### src/rtl/rx_ctrl.sv
// Control/buffering layer in front of rx_module: deferred config apply,
// rx_done edge to FIFO push, show-ahead receive FIFO and sticky status.
module rx_ctrl #(
  parameter int MAX_UART_DATA_W  = 8,
  parameter int TOTAL_CONF_WIDTH = 5,
  parameter int FIFO_DEPTH       = 8,
  parameter int FIFO_PTR_W       = 3
) (
  input  logic                        clk_i,
  input  logic                        rst_i,
  input  logic                        cfg_wr_i,
  input  logic [TOTAL_CONF_WIDTH-1:0] cfg_data_i,
  input  logic                        cfg_en_i,
  output logic                        cfg_pending_o,
  output logic                        cfg_ack_o,
  output logic                        rx_en_o,
  output logic [TOTAL_CONF_WIDTH-1:0] rx_conf_o,
  input  logic                        rx_done_i,
  input  logic                        rx_busy_i,
  input  logic                        rx_parity_err_i,
  input  logic                        rx_stop_err_i,
  input  logic [MAX_UART_DATA_W-1:0]  rx_data_i,
  input  logic                        rd_req_i,
  output logic                        rd_valid_o,
  output logic [MAX_UART_DATA_W-1:0]  rd_data_o,
  output logic [FIFO_PTR_W:0]         fifo_count_o,
  output logic                        fifo_full_o,
  output logic                        overflow_o,
  output logic                        parity_err_o,
  output logic                        stop_err_o,
  input  logic                        clr_err_i
);

  typedef enum logic [1:0] {
    ST_OFF       = 2'd0,
    ST_RUN       = 2'd1,
    ST_WAIT_IDLE = 2'd2,
    ST_APPLY     = 2'd3
  } state_t;

  localparam logic [FIFO_PTR_W:0]   DEPTH_C   = (FIFO_PTR_W+1)'(FIFO_DEPTH);
  localparam logic [FIFO_PTR_W:0]   CNT_ONE_C = (FIFO_PTR_W+1)'(1);
  localparam logic [FIFO_PTR_W-1:0] PTR_ONE_C = FIFO_PTR_W'(1);

  state_t                        state_r, next_state_s;
  logic                          init_done_r;
  logic                          cfg_wr_s;
  logic [TOTAL_CONF_WIDTH-1:0]   shadow_conf_r;
  logic                          shadow_en_r;
  logic [TOTAL_CONF_WIDTH-1:0]   rx_conf_r;
  logic                          rx_en_r, cfg_ack_r, cfg_pending_r;
  logic                          apply_s, pending_next_s;

  logic                          done_d_r;
  logic                          push_s, pop_s, wr_en_s, ovf_set_s;
  logic [MAX_UART_DATA_W-1:0]    mem_r [FIFO_DEPTH];
  logic [FIFO_PTR_W-1:0]         wr_ptr_r, rd_ptr_r;
  logic [FIFO_PTR_W:0]           count_r, count_next_s;
  logic                          rd_valid_r, fifo_full_r;
  logic                          overflow_r, parity_err_r, stop_err_r;

  // A write landing on the first edge after reset release is ignored
  assign cfg_wr_s = cfg_wr_i & init_done_r;

  // Config FSM state register
  always_ff @(posedge clk_i or posedge rst_i) begin
    if (rst_i) state_r <= ST_OFF;
    else       state_r <= next_state_s;
  end

  // Config FSM next-state logic
  always_comb begin
    next_state_s = state_r;
    case (state_r)
      ST_OFF, ST_RUN: begin
        if (cfg_wr_s) next_state_s = ST_WAIT_IDLE;
        else          next_state_s = state_r;
      end
      ST_WAIT_IDLE: begin
        if (!rx_busy_i) next_state_s = ST_APPLY;
        else            next_state_s = ST_WAIT_IDLE;
      end
      // A write during APPLY must still be applied, so go back and wait
      ST_APPLY: begin
        if (cfg_wr_s)         next_state_s = ST_WAIT_IDLE;
        else if (shadow_en_r) next_state_s = ST_RUN;
        else                  next_state_s = ST_OFF;
      end
      default: next_state_s = ST_OFF;
    endcase
  end

  // Config FSM output decode
  always_comb begin
    apply_s        = 1'b0;
    pending_next_s = 1'b0;
    case (state_r)
      ST_APPLY: apply_s = 1'b1;
      default:  apply_s = 1'b0;
    endcase
    case (next_state_s)
      ST_WAIT_IDLE, ST_APPLY: pending_next_s = 1'b1;
      default:                pending_next_s = 1'b0;
    endcase
  end

  // Shadow registers and registered config outputs
  always_ff @(posedge clk_i or posedge rst_i) begin
    if (rst_i) begin
      init_done_r   <= 1'b0;
      shadow_conf_r <= '0;
      shadow_en_r   <= 1'b0;
      rx_conf_r     <= '0;
      rx_en_r       <= 1'b0;
      cfg_ack_r     <= 1'b0;
      cfg_pending_r <= 1'b0;
    end else begin
      init_done_r   <= 1'b1;
      cfg_pending_r <= pending_next_s;
      cfg_ack_r     <= apply_s;
      if (cfg_wr_s) begin
        shadow_conf_r <= cfg_data_i;
        shadow_en_r   <= cfg_en_i;
      end
      if (apply_s) begin
        rx_conf_r <= shadow_conf_r;
        rx_en_r   <= shadow_en_r;
      end
    end
  end

  // FIFO control: a push into a full FIFO only succeeds alongside a pop
  always_comb begin
    push_s    = rx_done_i & ~done_d_r;
    pop_s     = rd_req_i & rd_valid_r;
    wr_en_s   = push_s & (~fifo_full_r | pop_s);
    ovf_set_s = push_s & fifo_full_r & ~pop_s;
    case ({wr_en_s, pop_s})
      2'b10:   count_next_s = count_r + CNT_ONE_C;
      2'b01:   count_next_s = count_r - CNT_ONE_C;
      default: count_next_s = count_r;
    endcase
  end

  // FIFO storage, no reset needed as contents are qualified by rd_valid
  always_ff @(posedge clk_i) begin
    if (wr_en_s) mem_r[wr_ptr_r] <= rx_data_i;
  end

  // FIFO pointers, occupancy, done edge register and sticky flags
  always_ff @(posedge clk_i or posedge rst_i) begin
    if (rst_i) begin
      done_d_r     <= 1'b0;
      wr_ptr_r     <= '0;
      rd_ptr_r     <= '0;
      count_r      <= '0;
      rd_valid_r   <= 1'b0;
      fifo_full_r  <= 1'b0;
      overflow_r   <= 1'b0;
      parity_err_r <= 1'b0;
      stop_err_r   <= 1'b0;
    end else begin
      done_d_r     <= rx_done_i;
      count_r      <= count_next_s;
      rd_valid_r   <= (count_next_s != '0);
      fifo_full_r  <= (count_next_s == DEPTH_C);
      if (wr_en_s) wr_ptr_r <= wr_ptr_r + PTR_ONE_C;
      if (pop_s)   rd_ptr_r <= rd_ptr_r + PTR_ONE_C;
      overflow_r   <= ovf_set_s | (overflow_r & ~clr_err_i);
      parity_err_r <= (push_s & rx_parity_err_i) | (parity_err_r & ~clr_err_i);
      stop_err_r   <= (push_s & rx_stop_err_i) | (stop_err_r & ~clr_err_i);
    end
  end

  assign cfg_pending_o = cfg_pending_r;
  assign cfg_ack_o     = cfg_ack_r;
  assign rx_en_o       = rx_en_r;
  assign rx_conf_o     = rx_conf_r;
  assign rd_valid_o    = rd_valid_r;
  assign rd_data_o     = mem_r[rd_ptr_r];
  assign fifo_count_o  = count_r;
  assign fifo_full_o   = fifo_full_r;
  assign overflow_o    = overflow_r;
  assign parity_err_o  = parity_err_r;
  assign stop_err_o    = stop_err_r;

endmodule

### config.mk
export PLATFORM = ihp-sg13g2
export DESIGN_NAME = rx_ctrl
export DESIGN_NICKNAME = d
export VERILOG_FILES = /design/src/rtl/rx_ctrl.sv
export SDC_FILE = /design/constraint.sdc
export NUM_CORES = 1
export LEC_CHECK = 0
export BUFFER_PORTS_ARGS = -buffer_cell sg13g2_buf_1
export CORE_MARGIN = 25
export CORE_UTILIZATION = 57
export DETAILED_ROUTE_END_ITERATION = 10
export GPL_TIMING_DRIVEN = 0
export PLACE_DENSITY = 0.81
export SLEW_MARGIN = 0
export SYNTH_ARGS = -nofsm -noshare
export SYNTH_HDL_FRONTEND = slang
export SYNTH_SLANG_ARGS = --single-unit
### constraint.sdc
create_clock -name clk_i -period 1.7 [get_ports clk_i]
set_clock_uncertainty 0.1 [all_clocks]
set_input_delay 0.255 -clock clk_i [delete_from_list [all_inputs] [get_ports clk_i]]
set_output_delay 0.255 -clock clk_i [all_outputs]
set_load 0.005 [all_outputs]
=== Word-level counts from Yosys, hierarchy flattened ===
Memory sizes are Yosys's and may differ from the RTL's.
Cells that the tools add are included.

* Bits in registers: 33
* Word-level logic and storage cells: 63
* Output and inout bits: 25
* Memories: 1
* RAM bits: 64
* Input bits: 23

* Reduce and logical (&&, ||, !) cells: 4
* Equality and inequality tests: 8
* Bitwise gates (word level): 19
* Multiplexer cells: 10
* Add/sub/neg operators: 4

{| class="wikitable"
|+ Memory list
! name !! words !! width !! rd ports !! clocked after Yosys merged registers in !! write ports !! RTL line !! source
|-
| mem_r || 8 || 8 || 1 || 0 || 1 || 56 || <nowiki>logic [MAX_UART_DATA_W-1:0] mem_r [FIFO_DEPTH];</nowiki>
|}

{| class="wikitable"
|+ Operators with widths
! cell !! count
|-
| $and 1x1->1 || 11
|-
| $eq 2x2->1 const B || 5
|-
| $pmux 4 s2 || 1
|-
| $add 3x1->3 const B || 2
|-
| $mux 1 || 6
|-
| $pmux 2 s3 || 1
|-
| $add 4x1->4 const B || 1
|-
| $eq 2x1->1 const B || 2
|-
| $eq 4x4->1 const B || 1
|-
| $mux 2 || 2
|-
| $not 1->1 || 4
|-
| $or 1x1->1 || 4
|-
| $reduce_bool 4->1 || 1
|-
| $reduce_or 2->1 || 2
|-
| $sub 4x1->4 const B || 1
|-
| $logic_not 2->1 || 1
|}

=== Longest topological paths before layout ===
Gate-level depths: netlist of run 1.

* Word-level depth: 6
* Depth in mapped cells: 6
* Gate-level depth less buffers: 4

=== Worst setup path before layout of run 1 ===
No wires, ideal clock.

* Kind: register to output
* From: reg rd_ptr_r[0]
* To: out rd_data_o[0]
* Stages on the path, launching flop included: 5
* Required time: 1.345 ns
* Path slack: 0.375 ns
* Arrival: 0.970 ns
* Buffers on the path: 2
* Cell sequence: dfrbpq_1 > buf_2 > buf_2 > mux4_1 > mux2_1

* Longest elaborated chain between the ends: 1

{| class="wikitable"
|+ Ends and longest elaborated chain
! item !! RTL line !! source
|-
| from (decl) || 57 || <nowiki>logic [FIFO_PTR_W-1:0] wr_ptr_r, rd_ptr_r;</nowiki>
|-
| from (signal assigned) || 168 || <nowiki>if (pop_s) rd_ptr_r <= rd_ptr_r + PTR_ONE_C;</nowiki>
|-
| $mem_v2 8x8 || -- ||
|-
| to (decl) || 25 || <nowiki>output logic [MAX_UART_DATA_W-1:0] rd_data_o,</nowiki>
|}

Every way passes these cells.

=== Worst setup path after layout of run 1 ===
* From: reg rd_ptr_r[0]
* To: out rd_data_o[1]

Same word-level chain as after synthesis.

==> results.sh, run 1 <==
export IMPL_place_hpwl_um=9070
export IMPL_synthDistinctLibCells=27
export IMPL_wl_metal4_um=124
export IMPL_cts_buffers=17
export IMPL_antenna_cells=0
export IMPL_num_rows=30
export IMPL_die_x_um=166
export IMPL_initial_core_util_pct=58.8
export IMPL_cts_sinks=96
export IMPL_syn_inst=279
export IMPL_synth_area_leader_cell="dfrbpq_1"
export IMPL_fin_crit_ns=1.62
export IMPL_clock_root_buffer="buf_4"
export IMPL_insertion_delay_ns=0.33
export IMPL_wl_metal3_um=5860
export IMPL_relSlewSlack_pct=72.6
export IMPL_grt_use_total_pct=6.31
export IMPL_place_congestion=0.510
export IMPL_boundaryPins=48
export IMPL_area_growth_pct=21.7
export IMPL_drc=0
export IMPL_critPathKind="reg2out"
export IMPL_cts_buffer_depth=2
export IMPL_arrival_ns=1.27
export IMPL_grt_pass1_vias=2742
export IMPL_vdd_drop_max_uv=7120
export IMPL_fin_area_um2=9350
export IMPL_avgSynthCellArea_um2=27.5
export IMPL_antenna_found_initial=0
export IMPL_maxCapViolCount=0
export IMPL_ys_top_cells_by_area="dfrbpq_1 61%, mux2_1 20%, mux4_1 7.9%"
export IMPL_cts_tree="built"
export IMPL_synth_seq_area_share_pct=61.2
export IMPL_port_buffers=47
export IMPL_fanout_violations=1
export IMPL_finalSetupViolations=0
export IMPL_path_clk_slew_ns=0.03
export IMPL_tap_cells=0
export IMPL_h_tree_depth=4
export IMPL_netlist_area_um2=7680
export IMPL_postRouteAntennaNets=0
export IMPL_ys_warn_count=1
export IMPL_cp_max_fo=8
export IMPL_holdCritPathClass="in2reg"
export IMPL_die_y_um=166
export IMPL_total_power_mw=8.36
export IMPL_dr_pass1_iters=4
export IMPL_place_area_um2=8580
export IMPL_wl_um=13000
export IMPL_via_per_inst=5.88
export IMPL_vias=2552
export IMPL_nNetsFinal=459
export IMPL_finalHoldViolations=0
export IMPL_synth_top_area_share_pct=61.2
export IMPL_grt_pass1_wl_um=19700
export IMPL_synth_ff_type="dfrbpq_1"
export IMPL_powerDensity_nw_per_um2=895
export IMPL_wl_per_cell_um=30.0
export IMPL_die_area_um2=27600
export IMPL_drive_gt1_share_pct=10.6
export IMPL_end_kind="primary output"
export IMPL_ys_seq_elements=96
export IMPL_wl_metal2_um=7050
export IMPL_violations="max-fanout violations"
export IMPL_status="finished, violations left"
export IMPL_grt_ovfl_total=0
export IMPL_crit_path_start_kind="flip-flop"
export IMPL_clock_fmax_mhz=616
export IMPL_drtIter0Drc=105
export IMPL_slew_viol_final=0
export IMPL_p_leak_nw=307
export IMPL_whs_ns=0.0351
export IMPL_fp_coreArea_um2=13100
export IMPL_worstMarginPinSlew_ns=0.687
export IMPL_required_ns=1.34
export IMPL_grt_max_degree=17
export IMPL_fin_crit_sh_pct=95.5
-- state kept, by name, indices dropped and copies added, names as in the netlist, 3 cells and up --
signal and count:
fifo_count_o 4, wr_ptr_r 3, mem_r 64, rd_ptr_r 3, shadow_conf_r 5, rx_conf_o 5
-- kinds of logic after synthesis --
| logic type | Yosys count | synth area share, % |
|---|---|---|
| mux | 100 | 27.8 |
| flops | 96 | 61.2 |
| simple gates | 37 | 5.20 |
| buf+inv | 22 | 2.13 |
| compound gates | 14 | 1.84 |
| xor+xnor | 9 | 1.70 |
| other cells | 1 | 0.0945 |
-- repair_timing --
action                                  in CTS  in global routing
setup buffers                                0                  6
gates resized for setup                     19                  7
hold buffers                                 5                  5
pin swaps                                    0                  2
hold endpoints to repair                     5                  5
endpoints found under the setup margin       9                  9
-- synth_stat cells (4+ instances only) --
library cell and number:
nand2_1 6, a22oi_1 4, and2_1 5, dfrbpq_1 96, nand4_1 4, a21oi_1 4
buf_2 8, xnor2_1 9, nor4_2 4, inv_1 10, mux4_1 16, mux2_1 84
o21ai_1 4
-- where the power goes --
part | switching (mW) | internal [mW]
logic | 0.850 | 1.49
registers | 0.382 | 4.41
clock network | 0.519 | 0.709
total | 1.75 | 6.61
-- layer usage --
layer	vias up	share of wire, %	global-route usage (%)
Metal4	2	0.95	0
Metal1	1357	-	-
Metal5	-	0.015	0
Metal3	27	45	10.4
Metal2	1166	54	15.4
-- final cells by class --
cell class	count	area, µm²
inverter	10	54.4
buffer	11	132
timing repair buffer	75	786
fill	512	3720
clock buffer	17	392
multi-input combinational	160	2810
tie	65	472
sequential	96	4710
-- worst max-delay path: stages (launching register included) --
cell and delay [ns]:
dfrbpq_2 0.19, buf_8 0.09, buf_16 0.08, buf_8 0.08, buf_16 0.08, mux4_1 0.22, mux2_1 0.11, buf_2 0.08
-- cell usage in the layout (no fill, tap or decap), drive strengths merged --
cell type    instances
a21o                 2
a21oi                4
a22oi                4
and2                 5
and4                 1
buf                 93
dfrbpq              96
dlygate4sd3         10
inv                 10
mux2                84
mux4                16
nand2                6
nand2b               4
nand3                3
nand4                4
nor2                 3
nor2b                2
nor3                 2
nor4                 6
o21ai                4
or2                  1
tiehi               65
xnor2                9
-- final timing paths --
| path | from | endpoint | slack, ns | cells past startpoint |
|---|---|---|---|---|
| worst max-delay path | rd_ptr_r[0]$_DFFE_PP0P_ | rd_data_o[1] | 0.08 | 7 |
| worst min register to register | overflow_o$_DFF_PP0_ | overflow_o$_DFF_PP0_ | 0.20 | 2 |
| min in group asynchronous | rst_i | cfg_ack_o$_DFF_PP0_ | 0.18 | 3 |
| worst min-delay path | rx_parity_err_i | parity_err_o$_DFF_PP0_ | 0.04 | 3 |
| max in group asynchronous | rst_i | fifo_full_o$_DFF_PP0_ | 0.95 | 4 |
| worst max register to register | rd_valid_o$_DFF_PP0_ | mem_r[0][5]$_DFFE_PP_ | 0.12 | 5 |
-- through the flow --
step	cells	util (%)	setup slack, ns	TNS [ns]
3_5_place_dp	403	65.7	-0.437	-2.73
3_3_place_gp	390	64.9	0.0249	0
6_report	434	71.6	0.0770	0
4_1_cts	424	70.3	0.0216	0
5_1_grt	434	71.6	-0.0194	-0.0506
2_1_floorplan	343	-	0.375	0
Note: power is estimated with default switching activity, not from simulation.
==> run 2, diff against run 1 <==
--- a/config.mk
+++ b/config.mk
@@ -6,11 +6,14 @@
 export NUM_CORES = 1
 export LEC_CHECK = 0
 export BUFFER_PORTS_ARGS = -buffer_cell sg13g2_buf_1
+export CELL_PAD_IN_SITES_DETAIL_PLACEMENT = 1
+export CELL_PAD_IN_SITES_GLOBAL_PLACEMENT = 1
+export CORE_ASPECT_RATIO = 1.4
 export CORE_MARGIN = 25
-export CORE_UTILIZATION = 57
+export CORE_UTILIZATION = 50
 export DETAILED_ROUTE_END_ITERATION = 10
 export GPL_TIMING_DRIVEN = 0
-export PLACE_DENSITY = 0.81
+export PLACE_DENSITY_LB_ADDON = 0.1
 export SLEW_MARGIN = 0
 export SYNTH_ARGS = -nofsm -noshare
 export SYNTH_HDL_FRONTEND = slang
==> run 2 against run 1 <==
- the run still ends with max-fanout violations unresolved
- global-route usage grew 0.053 points
- via count is 1.2% higher
- non-clock buffer count decreased by 9
- worst hold slack worse by 0.0052 ns
- register-to-register slack about the same
- critical path type unchanged
- critical endpoint is now rd_data_o[0]
==> results.sh, run 2 (synthesis gave the netlist of run 1 again) <==
export IMPL_status="finished, violations left"
export IMPL_violations="max-fanout violations"
export IMPL_arrival_ns=1.27
export IMPL_seqPwrFrac_pct=52.3
export IMPL_p_switching_mw=1.88
export IMPL_clock_fmax_mhz=617
export IMPL_fp_coreArea_um2=15000
export IMPL_rsz0062_at_grt="false"
export IMPL_drtIter0Drc=132
export IMPL_die_y_um=197
export IMPL_grt_use_total_pct=6.36
export IMPL_seq_area_um2=4700
export IMPL_place_hpwl_um=9770
export IMPL_antenna_cells=0
export IMPL_num_rows=38
export IMPL_fin_crit_sh_pct=95.3
export IMPL_relSlewSlack_pct=71.6
export IMPL_antenna_found_initial=0
export IMPL_swShare_pct=20.5
export IMPL_p_comb_share_pct=25.2
export IMPL_vdd_drop_max_uv=5220
export IMPL_cts_sinks=96
export IMPL_tap_cells=0
export IMPL_internal_power_mw=7.28
export IMPL_largest_reg_flops=64
export IMPL_cts_buffers=17
export IMPL_die_x_um=155
export IMPL_place_congestion=0.519
export IMPL_crit_slowest_cell="mux4_1"
export IMPL_maxCapViolCount=0
export IMPL_crit_path_start_kind="flip-flop"
export IMPL_vias=2582
export IMPL_nNetsFinal=450
export IMPL_grt_ovfl_total=0
export IMPL_fin_crit_ns=1.62
export IMPL_dr_pass1_iters=4
export IMPL_fanout_violations=1
export IMPL_cts_buffer_depth=2
export IMPL_h_tree_depth=4
export IMPL_insertion_delay_ns=0.30
export IMPL_drive_gt1_share_pct=9.18
export IMPL_powerDensity_nw_per_um2=962
export IMPL_area_growth_pct=24.1
export IMPL_grt_max_degree=17
export IMPL_worstMarginPinSlew_ns=0.712
export IMPL_p_leak_nw=372
export IMPL_whs_ns=0.0299
export IMPL_total_power_mw=9.16
export IMPL_layout_commonest_cell="dfrbpq_1"
export IMPL_clkPwrFrac_pct=22.5
export IMPL_initial_core_util_pct=51.3
export IMPL_multi_input_area_um2=2810
export IMPL_cp_max_fo=8
export IMPL_regMostFlops="mem_r"
export IMPL_max_stage_delay_ns=0.23
export IMPL_crit_path_cell_trace="buf_8 > buf_16 > buf_8 > buf_16 > mux4_1 > mux2_1 > buf_2"
export IMPL_port_buffers=47
export IMPL_path_clk_slew_ns=0.03
export IMPL_preCtsSetupSlack_ns=-0.430
export IMPL_grt_pass1_vias=2913
export IMPL_drc=0
export IMPL_end_kind="primary output"
export IMPL_via_per_inst=6.08
export IMPL_slew_viol_final=0
export IMPL_boundaryPins=48
export IMPL_setup_ws_ns=0.0799
export IMPL_wl_um=13500
export IMPL_postRouteAntennaNets=0
export IMPL_clock_root_buffer="buf_8"
export IMPL_grt_pass1_wl_um=20900
export IMPL_holdCritPathClass="in2reg"
export IMPL_finalHoldViolations=0
export IMPL_required_ns=1.34
export IMPL_layout_common_cells="95 x dfrbpq_1, 84 x mux2_1, 65 x tiehi"
export IMPL_finalSetupViolations=0
export IMPL_die_area_um2=30400
export IMPL_cts_tree="built"
export IMPL_wl_per_cell_um=31.7
export IMPL_fillCellCount=826
export IMPL_critPathKind="reg2out"
run 2: cell count changes in the layout (fill, tap and decap cells not counted):
| cell | before | now |
|---|---|---|
| buf_1 | 55 | 60 |
| buf_4 | 2 | 1 |
| dlygate4sd3_1 | 10 | 2 |
| buf_16 | 2 | 18 |
| buf_8 | 22 | 5 |
| buf_2 | 12 | 8 |
| dfrbpq_1 | 94 | 95 |
| dfrbpq_2 | 2 | 1 |
run 2: per-layer routing:
layer   wire length [µm]  track usage [%]  up-vias
Metal1                 -                -     1349
Metal4               100                0        0
Metal5                 0                0        -
Metal2              7460             16.3     1219
Metal3              5890             9.86       14
run 2: path summary, 6_finish.rpt:
kind | startpoint | end | slack (ns) | depth (start not counted)
worst max-delay path | rd_ptr_r[0]$_DFFE_PP0P_ | rd_data_o[0] | 0.08 | 7
worst min-delay path | rx_stop_err_i | stop_err_o$_DFF_PP0_ | 0.03 | 3
worst max register to register | rd_valid_o$_DFF_PP0_ | mem_r[6][2]$_DFFE_PP_ | 0.11 | 5
worst min register to register | state_r[0]$_DFF_PP0_ | state_r[0]$_DFF_PP0_ | 0.20 | 2
max in group asynchronous | rst_i | rd_valid_o$_DFF_PP0_ | 0.85 | 4
min in group asynchronous | rst_i | shadow_conf_r[2]$_DFFE_PP0P_ | 0.24 | 3
run 2: metrics by stage:
step	utilization, %	TNS, ns	instances	cell area [µm²]
2_1_floorplan	-	0	343	8140
3_3_place_gp	56.7	-0.344	390	8480
3_5_place_dp	57.3	-3.35	403	8580
4_1_cts	63.5	0	422	9500
5_1_grt	63.7	0	425	9530
6_report	63.7	0	425	9530
run 2: area by class of cell:
type	count	share of cell area [%]
buffer	11	1.39
multi-input combinational	160	29.4
timing repair buffer	66	6.38
clock buffer	17	7.87
tie	65	4.95
inverter	10	0.571
sequential	96	49.4
run 2: worst max-delay path: cells and delay by family, from the launching register on:
kind,cells,cell delay (ns)
buffers and inverters,5,0.40
flip-flops,1,0.19
multiplexers,2,0.36
run 2: repair_timing:
action                                  CTS  global route
setup buffers                             0             5
endpoints found under the setup margin    9             7
gates resized for setup                  19             2
hold endpoints to repair                  2             0
hold buffers                              2             0
run 2: power groups by stage:
| stage | Clock [mW] | Sequential [mW] | Combinational, mW |
|---|---|---|---|
| after global placement | 0 | 4.78 | 2.07 |
| after CTS | 2.09 | 4.79 | 2.35 |
| after global routing | 2.18 | 4.88 | 2.51 |
| final | 2.06 | 4.79 | 2.31 |
| after floorplan | 0 | 4.68 | 1.58 |
| after detailed placement | 0 | 4.81 | 2.17 |
==> run 3, diff against run 2 <==
--- a/config.mk
+++ b/config.mk
@@ -9,11 +9,12 @@
 export CELL_PAD_IN_SITES_DETAIL_PLACEMENT = 1
 export CELL_PAD_IN_SITES_GLOBAL_PLACEMENT = 1
 export CORE_ASPECT_RATIO = 1.4
-export CORE_MARGIN = 25
+export CORE_MARGIN = 22
 export CORE_UTILIZATION = 50
 export DETAILED_ROUTE_END_ITERATION = 10
 export GPL_TIMING_DRIVEN = 0
 export PLACE_DENSITY_LB_ADDON = 0.1
+export SETUP_SLACK_MARGIN = 0.05
 export SLEW_MARGIN = 0
 export SYNTH_ARGS = -nofsm -noshare
 export SYNTH_HDL_FRONTEND = slang
==> constraint.sdc (replaced) <==
create_clock -name clk_i -period 1.55 [get_ports clk_i]
set_clock_uncertainty 0.1 [all_clocks]
set_input_delay 0.2325 -clock clk_i [delete_from_list [all_inputs] [get_ports clk_i]]
set_output_delay 0.2325 -clock clk_i [all_outputs]
set_load 0.005 [all_outputs]
==> run 3 against run 2 <==
- the flow still finishes with violations (max-fanout violations)
- worst setup slack got worse by 0.051 ns
- via count fell by 0.19%
- utilization rose by 1.4 points
- cell area rose by 2.7%
- critical path depth did not move
- register-to-register slack improved by 0.08 ns
- count of clock-buffer cells in the layout did not move
- flip-flop and latch count did not move
- clock power rose by 10%
- sequential power rose by 9.8%
- sequential share of layout area fell by 1.3 points
- largest power group unchanged
==> results.sh, run 3 (synthesis gave the netlist of run 1 again) <==
export IMPL_status="finished, violations left"
export IMPL_violations="max-fanout violations"
export IMPL_cts_buffer_depth=2
export IMPL_h_tree_depth=4
export IMPL_path_clk_slew_ns=0.03
export IMPL_fanout_violations=1
export IMPL_cts_buffers=17
export IMPL_die_x_um=149
export IMPL_total_power_mw=10.3
export IMPL_holdCritPathClass="in2reg"
export IMPL_drc=0
export IMPL_vdd_drop_max_uv=10600
export IMPL_setup_ws_ns=0.0289
export IMPL_fillCellCount=807
export IMPL_finalHoldViolations=0
export IMPL_postRouteAntennaNets=0
export IMPL_fin_crit_ns=1.52
export IMPL_via_per_inst=5.91
export IMPL_antenna_found_initial=0
export IMPL_cts_sinks=96
export IMPL_routed_top_layer="Metal4"
export IMPL_relSlewSlack_pct=87.3
export IMPL_boundaryPins=48
export IMPL_whs_ns=0.0207
export IMPL_grt_pass1_wl_um=21600
export IMPL_crit_path_start_kind="flip-flop"
export IMPL_largest_reg_flops=64
export IMPL_required_ns=1.22
export IMPL_clock_root_buffer="buf_8"
export IMPL_dr_pass1_iters=4
export IMPL_p_leak_nw=370
export IMPL_preCtsSetupSlack_ns=-0.545
export IMPL_finalSetupViolations=0
export IMPL_rsz0062_at_grt="true"
export IMPL_wl_per_cell_um=31.4
export IMPL_wl_metal4_um=93
export IMPL_fin_crit_sh_pct=98.1
export IMPL_insertion_delay_ns=0.29
export IMPL_grt_ovfl_total=0
export IMPL_slew_viol_final=0
export IMPL_regMostFlops="mem_r"
export IMPL_area_growth_pct=27.4
export IMPL_critPathKind="reg2out"
export IMPL_wl_metal3_um=5600
export IMPL_wl_um=13700
export IMPL_grt_max_degree=17
export IMPL_cp_max_fo=6
export IMPL_nNetsFinal=461
export IMPL_fin_area_um2=9780
export IMPL_wl_metal2_um=8020
export IMPL_layout_commonest_cell="dfrbpq_1"
export IMPL_clock_fmax_mhz=657
export IMPL_place_area_um2=8580
export IMPL_tap_cells=0
export IMPL_antenna_cells=0
export IMPL_fp_coreArea_um2=15000
export IMPL_initial_core_util_pct=51.1
export IMPL_die_area_um2=28400
export IMPL_maxCapViolCount=0
export IMPL_worstMarginPinSlew_ns=0.318
export IMPL_layout_common_cells="94 x dfrbpq_1, 84 x mux2_1, 65 x tiehi"
export IMPL_drive_gt1_share_pct=13.3
export IMPL_num_rows=38
export IMPL_port_buffers=47
export IMPL_powerDensity_nw_per_um2=1050
export IMPL_grt_pass1_vias=2918
export IMPL_grt_use_total_pct=7.08
export IMPL_die_y_um=191
export IMPL_drtIter0Drc=152
export IMPL_vias=2577
export IMPL_cts_tree="built"
export IMPL_end_kind="primary output"
export IMPL_place_congestion=0.530
export IMPL_arrival_ns=1.19
export IMPL_place_hpwl_um=9820
==> run 3: per-layer routing <==
metal / GRT usage, % / vias to the layer above
Metal5: 0 / -
Metal4: 0.179 / 0
Metal2: 18.9 / 1191
Metal1: - / 1371
Metal3: 10.3 / 15
==> run 3: worst paths after layout <==
kind	start	to	slack, ns	depth (start not counted)
worst max register to register	wr_ptr_r[0]$_DFFE_PP0P_	mem_r[3][6]$_DFFE_PP_	0.19	6
max in group asynchronous	rst_i	rd_ptr_r[2]$_DFFE_PP0P_	0.86	4
worst min register to register	overflow_o$_DFF_PP0_	overflow_o$_DFF_PP0_	0.19	2
worst min-delay path	rx_stop_err_i	stop_err_o$_DFF_PP0_	0.02	3
worst max-delay path	rd_ptr_r[0]$_DFFE_PP0P_	rd_data_o[1]	0.03	7
min in group asynchronous	rst_i	shadow_conf_r[4]$_DFFE_PP0P_	0.19	3
==> run 3: power breakdown <==
part / internal (mW) / switching (mW)
clock: 1.54 / 0.726
sequential: 4.84 / 0.413
combinational: 1.77 / 0.974
total: 8.16 / 2.11
==> run 3: cell type report <==
cell class | count | area, µm² | area share (%)
Inverter | 10 | 54.4 | 0.557
Tie cell | 65 | 472 | 4.82
Buffer | 11 | 160 | 1.63
Sequential cell | 96 | 4710 | 48.1
Timing Repair Buffer | 77 | 833 | 8.52
Multi-Input combinational cell | 160 | 2810 | 28.7
Clock buffer | 17 | 749 | 7.66
==> run 3: worst max-delay path: stages (launching register included) <==
cell and delay (ns):
dfrbpq_2 0.19, buf_8 0.07, buf_16 0.07, buf_16 0.07, buf_16 0.08, mux4_1 0.22, mux2_1 0.12, buf_2 0.08
==> run 3: repair_timing <==
action                                  4_1_cts  5_1_grt
hold endpoints to repair                      4        0
setup buffers                                12        1
pin swaps                                     4        0
resized for setup                            30        8
endpoints found under the setup margin       43       14
hold buffers                                  4        0
==> run 3: metrics by stage <==
step / cells / setup TNS [ns] / utilization [%]
6_report: 436 / 0 / 65.1
5_1_grt: 436 / -0.115 / 65.1
4_1_cts: 435 / -0.00473 / 64.8
3_5_place_dp: 403 / -6.98 / 57.1
3_3_place_gp: 390 / -3.19 / 56.4
2_1_floorplan: 343 / 0 / -
